[config.mk]
export PLATFORM = ihp-sg13g2
export DESIGN_NAME = host_byte_if
export DESIGN_NICKNAME = d
export VERILOG_FILES = /design/src/rtl/host_byte_if.sv
export SDC_FILE = /design/constraint.sdc
export NUM_CORES = 1
export LEC_CHECK = 0
export ABC_AREA = 0
export BUFFER_PORTS_ARGS = -buffer_cell sg13g2_buf_2
export CAP_MARGIN = 15
export CORE_UTILIZATION = 58
export CTS_BUF_LIST = sg13g2_buf_8
export CTS_CLUSTER_DIAMETER = 100
export DETAILED_ROUTE_END_ITERATION = 6
export PLACE_DENSITY = 0.83
export SYNTH_ARGS = -nofsm -noshare
export SYNTH_HDL_FRONTEND = slang
export SYNTH_SLANG_ARGS = --single-unit
[constraint.sdc]
create_clock -name clk -period 1.6 [get_ports clk]
set_input_delay 0.24 -clock clk [delete_from_list [all_inputs] [get_ports clk]]
set_output_delay 0.24 -clock clk [all_outputs]
set_load 0.01 [all_outputs]
[src/rtl/host_byte_if.sv]
// Host byte interface: synchronises an asynchronous 8-bit host write strobe and
// packs byte pairs into 16-bit command/data words for the internal bus mux.
module host_byte_if #(
    parameter int SYNC_STAGES = 2,
    parameter int TIMEOUT     = 1024
) (
    input  logic        clk,
    input  logic        resetn,
    input  logic [7:0]  host_d,
    input  logic        host_wr_n,
    input  logic        host_rs,
    output logic        host_busy,
    output logic [15:0] int_data,
    output logic [1:0]  state,
    output logic        err_timeout
);

    typedef enum logic [1:0] {
        S_IDLE     = 2'd0,
        S_HAVE_LOW = 2'd1,
        S_EMIT     = 2'd2
    } fsm_t;

    localparam logic [15:0] CNT_LAST = 16'(TIMEOUT - 1);

    logic [SYNC_STAGES-1:0] wr_sync_q;
    logic [SYNC_STAGES-1:0] rs_sync_q;
    logic                   capture;
    logic                   cap_rs;

    fsm_t        fsm_q;
    logic [7:0]  lo_byte_q;
    logic        lo_rs_q;
    logic [15:0] cnt_q;
    logic [15:0] data_q;
    logic [1:0]  word_state_q;
    logic        busy_q;
    logic        err_q;

    // Both chains reset to 1 so leaving reset never looks like a strobe edge.
    always_ff @(posedge clk or negedge resetn) begin
        if (!resetn) begin
            wr_sync_q <= '1;
            rs_sync_q <= '1;
        end else begin
            wr_sync_q <= {wr_sync_q[SYNC_STAGES-2:0], host_wr_n};
            rs_sync_q <= {rs_sync_q[SYNC_STAGES-2:0], host_rs};
        end
    end

    // Falling edge seen between the last two wr stages; rs is taken from the
    // last stage, so it must be set up at least one clk before the strobe falls.
    assign capture = wr_sync_q[SYNC_STAGES-1] & ~wr_sync_q[SYNC_STAGES-2];
    assign cap_rs  = rs_sync_q[SYNC_STAGES-1];

    always_ff @(posedge clk or negedge resetn) begin
        if (!resetn) begin
            fsm_q        <= S_IDLE;
            lo_byte_q    <= 8'h00;
            lo_rs_q      <= 1'b0;
            cnt_q        <= 16'd0;
            data_q       <= 16'h0000;
            word_state_q <= 2'b00;
            busy_q       <= 1'b0;
            err_q        <= 1'b0;
        end else begin
            word_state_q <= 2'b00;
            err_q        <= 1'b0;
            case (fsm_q)
                S_IDLE, S_EMIT: begin
                    if (capture) begin
                        lo_byte_q <= host_d;
                        lo_rs_q   <= cap_rs;
                        cnt_q     <= 16'd0;
                        fsm_q     <= S_HAVE_LOW;
                        busy_q    <= 1'b1;
                    end else begin
                        fsm_q     <= S_IDLE;
                        busy_q    <= 1'b0;
                    end
                end
                S_HAVE_LOW: begin
                    // A capture outranks a timeout landing on the same cycle.
                    if (capture) begin
                        if (cap_rs == lo_rs_q) begin
                            data_q       <= {host_d, lo_byte_q};
                            word_state_q <= cap_rs ? 2'b10 : 2'b01;
                            fsm_q        <= S_EMIT;
                        end else begin
                            lo_byte_q    <= host_d;
                            lo_rs_q      <= cap_rs;
                            cnt_q        <= 16'd0;
                        end
                        busy_q <= 1'b1;
                    end else if (cnt_q == CNT_LAST) begin
                        fsm_q  <= S_IDLE;
                        busy_q <= 1'b0;
                        err_q  <= 1'b1;
                    end else begin
                        cnt_q  <= cnt_q + 16'd1;
                    end
                end
                default: begin
                    fsm_q  <= S_IDLE;
                    busy_q <= 1'b0;
                end
            endcase
        end
    end

    assign host_busy   = busy_q;
    assign int_data    = data_q;
    assign state       = word_state_q;
    assign err_timeout = err_q;

endmodule

# Word level (Yosys, flattened, before mapping)
# Index checks and enable logic that the tools add are counted.
# word_totals
output_inout_bits	20
wordCells	60
in_bits	12
register_bits	51
# classes
n_bitwise	2
n_reduce_logical	7
add_sub_neg	1
n_eq_ne	11
n_mux	29
# ops
operator	count
2-to-1 mux 16 bit	4
case mux 16 bit (2 select lines)	1
2-to-1 mux 8 bit	3
adder 16 x 1 -> 16 bit, second input constant	1
== test 16 x 10 -> 1 bit, second input constant	1
case mux 8 bit (2 select lines)	1
2-to-1 mux 2 bit	7
!= test 3 bit, second input constant	4
2-to-1 mux 1 bit	10
AND reduction 4 bit	2
!= test 2 bit, second input constant	3
case mux 1 bit (2 select lines)	2
case mux 2 bit (2 select lines)	1
AND reduction 3 bit	1
== test 2 x 1 -> 1 bit, second input constant	1
== test 2 bit, second input constant	1
zero test 2 bit	1
AND reduction 2 bit	1
nonzero test 2 bit	1
OR reduction 2 bit	1
AND 1 bit	1
== test 1 bit	1
NOT 1 bit	1

# Longest topological paths before layout
# Gate-level depths: netlist of the first run.
# depth
word_depth	4
mapped_depth	7
depth_no_buf	5

# Worst setup path after synthesis of the first run
# Ideal clock, no wire load.
# synth_path
path_kind	register -> register
start	register cnt_q[10]
end	register cnt_q[7]
slack_ns	0.510
arrival_ns	0.968
setup_time_ns	0.122
stages_incl_launch_ff	8
synth_period_minus_slack_ns	1.090
required_time_ns	1.478
path_buffers	2
path_cell_list	dfrbpq_1 nor4_2 and4_1 buf_8 a221oi_1 buf_4 a21o_1 a21oi_2
# synth_between
elab_chain_cells	3
# synth_lines
element	line_no	source
start, declared	34	logic [15:0] cnt_q;
start signal, assigned	100	cnt_q <= cnt_q + 16'd1;
== test 16 x 10 -> 1 bit	95	end else if (cnt_q == CNT_LAST) begin
!= test 3 bit (no source line)	--	
AND reduction 4 bit (no source line)	--	
# No other way between the ends.
# A chain may end at the register's enable or synchronous reset.

# Worst setup path in the final report of the first run
# layout_path
start	register lo_rs_q
end	register cnt_q[6]
# layout_between
elab_chain_cells	3
# layout_lines
element	line_no	source
start, declared	33	logic lo_rs_q;
start signal, assigned	73	lo_rs_q <= cap_rs;
start signal, assigned	91	lo_rs_q <= cap_rs;
== test 1 bit	85	if (cap_rs == lo_rs_q) begin
!= test 3 bit (no source line)	--	
AND reduction 4 bit (no source line)	--	
# No other way between the ends.

==> run summary, run 1 <==
The flow ran to the end, and the final reports show no timing, DRC or antenna violations. The total of cells resized after clock tree synthesis is 0, and the area enclosed by the die boundary is 0.01415 sq mm. The type of the worst min-delay path was input pin to flip-flop. The worst setup path is launched from a flip-flop.

TritonCTS built the clock tree. The width of the die is 119.0 um, and the worst vdd rail ir drop is 0.006103 V. The tools report the share of the core filled with cells in the final layout as 69.51%.

The worst setup path is captured at a flip-flop. The logs give 63.5% for the portion of total power attributed to sequential cells and 156.2 nW for the static leakage. For this run, the slowest stage of the critical path takes 0.41 ns. The initial detailed-routing violation count is 93. Worst path required time: 1.65 ns. The wire length on Metal3 is 2638 um, and the number of setup violations in the final report is 0. The routed layout has 1569 vias.

For the diode insertion count for antenna repair, the log shows 0. Total power for the finished layout comes to 3.598 mW. For the worst flop-to-flop path, the logic depth is 5. The tools report the placed wire-length estimate as 4997 um. TritonCTS created 9 clock buffers. The kind of cell with the highest combined delay along the critical path is compound AO/OA/AOI/OAI gates.

Together, buffers and inverters on the worst path number 0. In this run, post-CTS hold repair placed 0 buffers. Across every metal layer, demand over resource in global routing totals 6.755%. The proportion of total power due to net switching was 19.64%.

The per-cell routed wire length was 27.28 um. The first global-routing pass estimated 10350 um of wire. After the last flow step, the layout net total stands at 245. Counting every instance in the synthesized netlist gives 182. Critical path start-end classification: flip-flop to flip-flop.

The pin count of the biggest net entering global routing came out at 9. The finished cells cover 0.004609 sq mm. The placed instances occupy a cell area of 0.004369 sq mm. The signal on the critical path passes through xor2_1 -> a21o_1 -> a221oi_1 -> nand3_1 -> a21oi_2.

The floorplan has 21 rows. Counting I/O delays and the setup requirement, the final critical path takes 1.388 ns. Switching power: 706.9 uW.

The weighted congestion at the end of routability-driven global placement is 0.4975, and the power per standard cell area is 780.8 mW/mm^2. The vias per cell is 6.648, and the per-instance average area after synthesis is 22.46 sq um. The largest individual stage delay along the critical path comes from the cell sg13g2_a221oi_1. The final count of pins violating max slew is 0. In this run the number of cells on the critical path is 5. 32 I/O pins were placed. The cell area that synthesis handed to floorplanning was 0.004088 sq mm.

After detailed routing, the Metal4 layer carries 271 um of wire. The post-route DRC violation count was 0; the core outline area was 0.006630 sq mm. The smallest setup slack after layout is 0.2116 ns.

The internal power of the cells was 2.891 mW. Number of global-route vias before repair: 1574. The die is 119.0 um tall.

Of the cells placed in the final design, the portion with a size suffix greater than 1 is 21.61%. The arrival time of data at the critical path endpoint was 1.44 ns. Setup repair after global routing left no endpoint under its margin. The clock passes through at most 2 buffers.

The number of different library cells used by synthesis comes to 29. The Metal2 wire length came out at 3528 um. After synthesis, flip-flops and latches occupy 61.12% of the total area. The logs give 0.2437 ns for the setup slack after placement and 0 for the buffers inserted during post-CTS setup optimization. Transition time at the pin with the least slew margin: 0.4497 ns. For the number of antenna violations at the first check in global routing, the log shows 0. The logs give 16.3% for the combinational cell fraction of total power and 0 for the max-fanout violation count. The run gives 0 as the hold violation count in the final report. The count of warnings emitted by yosys came out at 1.

Synthesized flop and latch total: 51. In this run, placement finished with an instance count of 222. The number of clock sinks was 51; the count of maximum capacitance violations was 0.

Tap insertion was completed with 0 tapcells. After clock tree synthesis, the clock-pin slew on the worst setup and hold paths is 0.03 ns. Final setup skew: 0.002680 ns. The number of nets in the synthesized netlist is 194.

Area added between synthesis and finish: 12.74%. After synthesis, the largest area contributor takes up 61.12% of total cell area. For this run, the number of standard cells in the final layout without fillers is 236. The clock network accounts for 20.2% of the total power. The period utilization is 86.77%, and the critical-path maximum fanout is 7.

The worst hold path was traced through 2 stages. Headroom to the max-slew limit came out at 82.07%. CTS built an H-tree with a depth of 3. The tools report the insertion delay of the later-clocked pin in the worst-skew pair as 0.17 ns.

Across all hold checks on the routed design, the worst slack comes to 0.1784 ns. The tree is rooted in a sg13g2_buf_8. Yosys attributes the largest share of cell area to sg13g2_dfrbpq_1, sg13g2_mux2_1, sg13g2_xnor2_1, sg13g2_nor2_1, sg13g2_nand3_1.

The cell type contributing the most total cell area after synthesis is sg13g2_dfrbpq_1. The count of nets left with antenna violations once routing finished came out at 0. The initial utilization of the core area, before any placement, comes to 61.66%. The first-pass detailed-route iteration total is 4, and the top achievable clock speed is 720.3 MHz.

The number of buffers inserted by port buffering is 31, and the total length of routed wires is 6437 um. Summed over all layers, the global routing overflow is 0. After routing, the total negative slack on setup checks comes to 0 ns.
[synthesized netlist by cell type]
library cell	number
sg13g2_nor2b_2	2
sg13g2_nor4_1	2
sg13g2_xnor2_1	8
sg13g2_mux2_1	25
sg13g2_and2_1	7
sg13g2_xor2_1	1
sg13g2_nand3_1	8
sg13g2_buf_8	2
sg13g2_nor3_1	4
sg13g2_and4_2	2
sg13g2_nand2b_2	1
sg13g2_o21ai_1	2
sg13g2_a21oi_2	4
sg13g2_nand4_1	2
sg13g2_buf_4	4
sg13g2_buf_2	2
sg13g2_a22oi_1	1
sg13g2_dfrbpq_1	51
sg13g2_nor4_2	2
sg13g2_inv_1	10
sg13g2_a21oi_1	6
sg13g2_a21o_1	4
sg13g2_nor2_1	12
sg13g2_nand2b_1	3
sg13g2_nor2b_1	2
sg13g2_and3_1	2
sg13g2_and4_1	3
sg13g2_a221oi_1	4
sg13g2_nand2_1	6
[per-layer routing]
metal / GRT usage [%] / vias up / share of wire, %
Metal1: - / 781 / -
Metal2: 18.64 / 723 / 55
Metal3: 9.515 / 65 / 41
Metal4: 0 / 0 / 4.2
Metal5: 0 / - / 0
[registers in the layout (all words and copies together) (netlist names)]
signal and flops:
host_busy 1, cnt_q 16, err_timeout 1, state 2, rs_sync_q 2, wr_sync_q 2, lo_rs_q 1, int_data 16
fsm_q 2, lo_byte_q 8
[layout by cell type (no fill, tap or decap)]
cell              n
sg13g2_buf_8      9
sg13g2_o21ai_1    2
sg13g2_a21oi_1    6
sg13g2_a22oi_1    1
sg13g2_nor2_1    12
sg13g2_and4_2     2
sg13g2_nor4_2     2
sg13g2_xor2_1     1
sg13g2_inv_1     15
sg13g2_a21o_1     4
sg13g2_buf_2     31
sg13g2_nor4_1     2
sg13g2_nor2b_2    2
sg13g2_dfrbpq_1  51
sg13g2_nand2b_1   3
sg13g2_a21oi_2    4
sg13g2_and4_1     3
sg13g2_xnor2_1    8
sg13g2_and2_1     7
sg13g2_nand2_1    6
sg13g2_buf_1     17
sg13g2_and3_1     2
sg13g2_nand3_1    8
sg13g2_nand2b_2   1
sg13g2_nor2b_1    2
sg13g2_nor3_1     4
sg13g2_nand4_1    2
sg13g2_mux2_1    25
sg13g2_a221oi_1   4
[final timing paths]
check	start	endpoint	slack [ns]
worst min-delay path	host_rs	rs_sync_q[0]	0.18
worst max-delay path	lo_rs_q	cnt_q[6]	0.21
max in group asynchronous	resetn	int_data[15]	0.82
worst max register to register	lo_rs_q	cnt_q[6]	0.21
worst min register to register	rs_sync_q[0]	rs_sync_q[1]	0.20
min in group asynchronous	resetn	cnt_q[8]	0.28
[power groups by stage]
stage               combinational (mW)  sequential [mW]  clock, mW
floorplan                        0.339             2.30          0
global placement                 0.574             2.28          0
detailed placement               0.589             2.30          0
CTS                              0.594             2.29      0.744
global route                     0.639             2.31      0.793
finish                           0.586             2.29      0.727
[cells by family (layout without fill, tap and decap cells)]
group                     count (synthesis)  count (layout)  synth area share [%]
AOI/OAI and AO/OA                        21              21                 6.124
xor gates and xnor gates                  9               9                 3.196
buffers and inverters                    18              72                 4.350
DFF                                      51              51                 61.12
muxes                                    25              25                 11.10
and+or+nand+nor                          58              58                 14.11
[layout make-up]
cell class | instances | area (sq um)
clock buffers | 9 | 212.3
fillers | 296 | 2021
repair buffers | 48 | 404.6
inverters | 10 | 54.43
multi-input cells | 113 | 1412
flip-flops and latches | 51 | 2498
clock inverters | 5 | 27.22
(Power assumes the default switching activity.)
==> inputs of run 2 (changes only) <==
--- a/config.mk
+++ b/config.mk
@@ -8,11 +8,13 @@
 export ABC_AREA = 0
 export BUFFER_PORTS_ARGS = -buffer_cell sg13g2_buf_2
 export CAP_MARGIN = 15
-export CORE_UTILIZATION = 58
+export CELL_PAD_IN_SITES_DETAIL_PLACEMENT = 0
+export CELL_PAD_IN_SITES_GLOBAL_PLACEMENT = 1
+export CORE_UTILIZATION = 49
 export CTS_BUF_LIST = sg13g2_buf_8
 export CTS_CLUSTER_DIAMETER = 100
 export DETAILED_ROUTE_END_ITERATION = 6
-export PLACE_DENSITY = 0.83
+export PLACE_DENSITY_LB_ADDON = 0.1
 export SYNTH_ARGS = -nofsm -noshare
 export SYNTH_HDL_FRONTEND = slang
 export SYNTH_SLANG_ARGS = --single-unit
==> run summary, run 2 (synthesized netlist as in run 1, its figures left out) <==
The transition time at the pin with the least slew margin was 0.4865 ns (+0.03690 ns). The run gives 6047 um (-6.1%) as the total length of routed wires. The total negative slack for setup checks is 0 ns (unchanged), and the wire length of the first global-routing pass is 10050 um (-2.9%). The logs give 9 (unchanged) for the pin count of the biggest net entering global routing and 83 (-11%) for the initial detailed-routing violation count. The total grt overflow was 0 (unchanged); the critical-path maximum fanout was 7 (unchanged). The family with the most delay on the worst path is compound AO/OA/AOI/OAI gates. The area enclosed by the die boundary is 0.01596 sq mm (+13%), and the area added between synthesis and finish is 12.29%. The run gives 219 (-1.4%) as the number of cells in the design after placement. The per-cell routed wire length was 25.95 um (-4.8%); the power per standard cell area was 777.8 mW/mm^2 (-0.38%). The run gives 0 (unchanged) as the post-route DRC violation count. The run gives 0.007887 sq mm (+19%) as the core outline area. The top achievable clock speed came out at 719.2 MHz (-0.14%).

The worst slew margin relative to its limit is 80.60% (-1.5 points), and the number of buffers inserted by port buffering is 31 (unchanged). The worst path required time came out at 1.64 ns (about the same). The cell type of the slowest stage on the worst timing path was sg13g2_a221oi_1. The insertion delay of the later-clocked pin in the worst-skew pair was 0.17 ns (about the same); the number of buffers inserted during clock tree synthesis was 9 (unchanged).

For the total track usage, the log shows 5.702% (-1.1 points). The width of the die works out to 126.3 um (+6.2%). The minimum period implied by the final worst setup slack came out at 1.390 ns (+0.001999 ns).

The static leakage is 232.4 nW (+49%). The buffers inserted during post-CTS setup optimization is 0 (unchanged), and the final setup skew is 0.002451 ns (-0.0002294 ns). The layout cell share with drive strength beyond 1 was 22.75% (+1.1 points). The worst setup path is of the flip-flop to flip-flop kind.

In the layout the commonest cells are sg13g2_dfrbpq_1, sg13g2_buf_2, sg13g2_mux2_1. The share of the core filled with cells in the final layout was 58.20% (-11 points). TritonCTS built the clock tree.

The logs give 4678 um (-6.4%) for the placed wire-length estimate and 0.01290 V (+110%) for the worst vdd rail ir drop. Number of antenna violations at the first check in global routing: 0 (unchanged). For the number of global-route vias before repair, the log shows 1571 (-0.19%).

The type of the worst min-delay path was input pin to flip-flop. The tools report the post-route antenna net violation count as 0 (unchanged). Total number of H-tree levels: 3 (unchanged). The tools report the critical path endpoint category as a flip-flop.

Setup repair after global routing left no endpoint under its margin. The count of inserted tapcells is 0 (unchanged). The run gives 0 (unchanged) as the number of setup violations in the final report. The run gives 32 (unchanged) as the top-level I/O count. The effective utilization at floorplan is 51.83% (-9.8 points). The max-fanout violation count was 0 (unchanged); the vias per cell was 6.180 (-7.0%).

The weighted congestion at the end of routability-driven global placement was 0.4809 (-3.3%); the final count of pins violating max slew was 0 (unchanged). The flow ran to the end, and the final reports show no timing, DRC or antenna violations. Clock tree synthesis selected as its root buffer the cell sg13g2_buf_8. The net total in the final layout came out at 242 (-1.2%).

The stage delay of the slowest cell on the critical path came out at 0.43 ns (+0.02 ns). For the number of inserted filler cells in the final layout, the log shows 412 (+39%). Walking the worst path, the cells encountered are xor2_1 -> a21o_1 -> a221oi_1 -> nand3_1 -> a21oi_2.

The die outline height was 126.3 um (+6.2%). The post-cts hold buffer count is 0 (unchanged). For the diode insertion count for antenna repair, the log shows 0 (unchanged).

Leaving out fill and tap cells, the most frequent cell in the layout is sg13g2_dfrbpq_1. The number of clock sinks is 51 (unchanged). The worst setup path is launched from a flip-flop.

The number of cells in the finished layout apart from fillers is 233 (-1.3%), and the period utilization is 86.90% (+0.12 points). Clock-pin transition on the worst setup and hold timing paths: 0.03 ns (about the same). The logs give 4 (unchanged) for the first-pass detailed-route iteration total and 1.44 ns (about the same) for the arrival time of data at the critical path endpoint. The logs give 0 (unchanged) for the hold violation count in the final report and 1440 (-8.2%) for the total via count in the routed design.

The count of maximum capacitance violations is 0 (unchanged), and the total of cells resized after clock tree synthesis is 0 (unchanged). The tools report the number of rows created at floorplan as 23 (+9.5%). The number of buffers and inverters on the critical path was 0 (unchanged); the largest buffer count on any clock path was 2 (unchanged).
run 2: cell count changes in the layout (fill, tap and decap cells not counted):
cell and change:
sg13g2_buf_2 +2, sg13g2_buf_1 -5
run 2: cell type report:
cell class	count	area, sq um	area share, %
Sequential cell	51	2498	54.43
Multi-Input combinational cell	113	1412	30.75
Timing Repair Buffer	45	386.5	8.419
Clock buffer	9	212.3	4.625
Inverter	10	54.43	1.186
Clock inverter	5	27.22	0.5929
run 2: per-stage QoR:
| step | power (mW) | area [sq um] | hold slack (ns) | worst slack, ns |
|---|---|---|---|---|
| 2_1_floorplan | 2.644 | 4088 | 0.1836 | 0.5100 |
| 3_3_place_gp | 2.858 | 4351 | 0.2073 | 0.3056 |
| 3_5_place_dp | 2.882 | 4351 | 0.1904 | 0.2030 |
| 4_1_cts | 3.617 | 4590 | 0.1691 | 0.2192 |
| 5_1_grt | 3.737 | 4590 | 0.1627 | 0.08511 |
| 6_report | 3.571 | 4590 | 0.1760 | 0.2096 |
run 2: where the power goes:
group          total, mW  internal (mW)  switching [mW]
clock network      0.719          0.423           0.296
logic              0.577          0.319           0.258
registers           2.27           2.15           0.125
run 2: path summary, 6_finish.rpt:
path / start / endpoint / slack [ns] / cells after the start
max in group asynchronous: resetn / int_data[2] / 0.83 / 3
max: lo_rs_q / cnt_q[6] / 0.21 / 5
min: host_rs / rs_sync_q[0] / 0.18 / 2
max reg2reg: lo_rs_q / cnt_q[6] / 0.21 / 5
min in group asynchronous: resetn / int_data[0] / 0.28 / 1
min reg2reg: rs_sync_q[0] / rs_sync_q[1] / 0.20 / 0
run 2: worst register-to-register path: stages, from the launching register on:
cell,delay (ns)
sg13g2_dfrbpq_1,0.20
sg13g2_xor2_1,0.14
sg13g2_a21o_1,0.21
sg13g2_a221oi_1,0.43
sg13g2_nand3_1,0.20
sg13g2_a21oi_2,0.09
run 2: per-layer routing:
| metal | track usage [%] | vias up | routed length [um] |
|---|---|---|---|
| Metal4 | 0 | 0 | 70 |
| Metal2 | 14.79 | 655 | 3387 |
| Metal1 | - | 773 | - |
| Metal5 | 0 | - | 0 |
| Metal3 | 8.761 | 12 | 2588 |
==> inputs of run 3 (changes only) <==
--- a/config.mk
+++ b/config.mk
@@ -15,6 +15,7 @@
 export CTS_CLUSTER_DIAMETER = 100
 export DETAILED_ROUTE_END_ITERATION = 6
 export PLACE_DENSITY_LB_ADDON = 0.1
+export SETUP_SLACK_MARGIN = 0.5
 export SYNTH_ARGS = -nofsm -noshare
 export SYNTH_HDL_FRONTEND = slang
 export SYNTH_SLANG_ARGS = --single-unit
==> run summary, run 3 (synthesized netlist as in run 1, its figures left out) <==
The run finished with clean final reports. Critical-path maximum fanout: 7 (unchanged). Clock root buffer: sg13g2_buf_8. The wire length on Metal3 came out at 2749 um (+6.2%). Setup repair after global routing could not meet its margin everywhere. The number of global-route vias before repair came out at 1647 (+4.8%).

The logs give 0 (unchanged) for the post-cts hold buffer count and 60 um (-14%) for the Metal4 wire length. Pin count of the biggest net entering global routing: 9 (unchanged). The placed wire-length estimate was 4678 um (unchanged); the post-route DRC violation count was 0 (unchanged).

The tools report the static leakage as 213.4 nW (-8.2%). The number of cells in the finished layout apart from fillers is 267 (+15%), and the number of cells in the design after placement is 219 (unchanged). Setup slack of the most critical reg-to-reg path: 0.49 ns (+0.28 ns).

The largest buffer count on any clock path was 2 (unchanged); the count of inserted tapcells was 0 (unchanged). The number of rows created at floorplan was 23 (unchanged). Effective utilization at floorplan: 51.83% (unchanged). The tools report the top-level I/O count as 32 (unchanged). The tools report the setup slack after placement as 0.2030 ns (unchanged). The number of buffers inserted during clock tree synthesis came out at 9 (unchanged). For the worst hold-check slack, the log shows 0.1750 ns (-0.0009490 ns). The run gives 0 (unchanged) as the diode insertion count for antenna repair. The area added between synthesis and finish was 22.15%. Total grt overflow: 0 (unchanged).

The count of maximum capacitance violations is 0 (unchanged), and the clock-pin transition on the worst setup and hold timing paths is 0.03 ns (about the same). The die outline height is 126.3 um (unchanged), and the top achievable clock speed is 898.6 MHz (+25%). The logs give 3 (unchanged) for the total number of H-tree levels and 75 (-9.6%) for the initial detailed-routing violation count. The power per standard cell area is 740.8 mW/mm^2 (-4.8%), and the total negative slack for setup checks is 0 ns (unchanged).

The smallest setup slack after layout is 0.4871 ns (+0.2775 ns), and the minimum period implied by the final worst setup slack is 1.113 ns (-0.2775 ns). Area enclosed by the die boundary: 0.01596 sq mm (unchanged). The worst setup path is of the flip-flop to flip-flop kind. Width of the die: 126.3 um (unchanged). The logs give 0 (unchanged) for the number of antenna violations at the first check in global routing and 89.36% (+8.8 points) for the worst slew margin relative to its limit.

The tools report the wire length of the first global-routing pass as 10410 um (+3.6%). Leaving out fill and tap cells, the most frequent cell in the layout is sg13g2_buf_2. The logs give 0.004351 sq mm (unchanged) for the cell area reported after detailed placement and 4 (unchanged) for the first-pass detailed-route iteration total. The largest individual stage delay along the critical path comes from the cell sg13g2_dfrbpq_2. The min-delay analysis places its worst path in the category input pin to flip-flop.

The run gives 0.17 ns (about the same) as the insertion delay of the later-clocked pin in the worst-skew pair. The library cells used most frequently in the layout, excluding fill and tap cells, are sg13g2_buf_2, sg13g2_dfrbpq_1, sg13g2_buf_1. For the area of all placed cells without fillers, the log shows 0.004993 sq mm (+8.8%). STA classifies the critical path endpoint as a flip-flop. The tools report the arrival time of data at the critical path endpoint as 1.16 ns (-0.28 ns).

The stage delay of the slowest cell on the critical path is 0.19 ns (-0.24 ns), and the worst path required time is 1.65 ns (about the same). TritonCTS built the clock tree. The layout cell share with drive strength beyond 1 was 32.96% (+10 points); the final setup skew was 0.003667 ns (+0.001215 ns). The transition time at the pin with the least slew margin came out at 0.2667 ns (-0.2199 ns). The logs give 3743 um (+11%) for the Metal2 wire length and 0 (unchanged) for the max-fanout violation count.

The final count of pins violating max slew was 0 (unchanged). The cell that appears most often on the critical path is sg13g2_and2_2. The number of setup violations in the final report came out at 0 (unchanged). The tools report the weighted congestion at the end of routability-driven global placement as 0.4809 (unchanged). Type of element launching the critical path: a flip-flop.

Core outline area: 0.007887 sq mm (unchanged). The vias per cell came out at 5.820 (-5.8%). The period utilization is 69.56% (-17 points), and the total via count in the routed design is 1554 (+7.9%). The hold violation count in the final report is 0 (unchanged). The worst vdd rail ir drop was 0.01317 V (+2.1%); the net total in the final layout was 276 (+14%). The total length of routed wires is 6553 um (+8.4%). The tools report the post-route antenna net violation count as 0 (unchanged). Number of clock sinks: 51 (unchanged).

Walking the worst path, the cells encountered are nor2b_2 -> buf_1 -> and2_2 -> and2_2 -> buf_8 -> mux2_1. The tools report the total track usage as 5.889% (+0.19 points). The per-cell routed wire length was 24.54 um (-5.4%); the number of buffers inserted by port buffering was 31 (unchanged).
run 3: cell types whose count changed in the layout (fill, tap and decap cells not counted), sizes merged:
cell  delta
buf     +34
run 3: area by class of cell:
class / count / area, sq um
Clock buffer: 9 / 212.3
Clock inverter: 5 / 27.22
Fill cell: 392 / 2894
Inverter: 10 / 54.43
Multi-Input combinational cell: 113 / 1453
Sequential cell: 51 / 2522
Timing Repair Buffer: 79 / 723.9
run 3: worst paths after layout:
path | start | end | cells after the start
worst max-delay path | wr_sync_q[0] | lo_byte_q[4] | 6
worst min-delay path | host_rs | rs_sync_q[0] | 2
worst max register to register | wr_sync_q[0] | lo_byte_q[4] | 6
worst min register to register | rs_sync_q[0] | rs_sync_q[1] | 0
max in group asynchronous | resetn | int_data[2] | 3
min in group asynchronous | resetn | int_data[0] | 1
run 3: power breakdown:
group	internal [mW]	switching, mW
clock	0.423	0.298
combinational	0.398	0.314
sequential	2.16	0.105
total	2.98	0.718
run 3: repair_timing:
action | in CTS | in global routing
resized for setup | 20 | 19
pin swaps | 13 | 11
setup buffers | 23 | 11
setup endpoints to repair | 28 | 39
run 3: through the flow:
step | power (mW) | util, %
2_1_floorplan | 2.644 | -
3_3_place_gp | 2.858 | 55.16
3_5_place_dp | 2.882 | 55.16
4_1_cts | 3.703 | 61.10
5_1_grt | 3.868 | 63.31
6_report | 3.699 | 63.31
run 3: layer usage:
metal / up-vias / global-route usage [%] / share of wire (%)
Metal5: - / 0 / 0
Metal2: 700 / 15.41 / 57
Metal1: 841 / - / -
Metal4: 0 / 0 / 0.92
Metal3: 13 / 8.941 / 42
run 3: worst max-delay path, delay by kind of cell, from the launching register on:
family | cells | cell delay [ns]
multiplexers | 1 | 0.16
AND/OR/NAND/NOR | 3 | 0.42
buffers and inverters | 2 | 0.21
flip-flops | 1 | 0.19
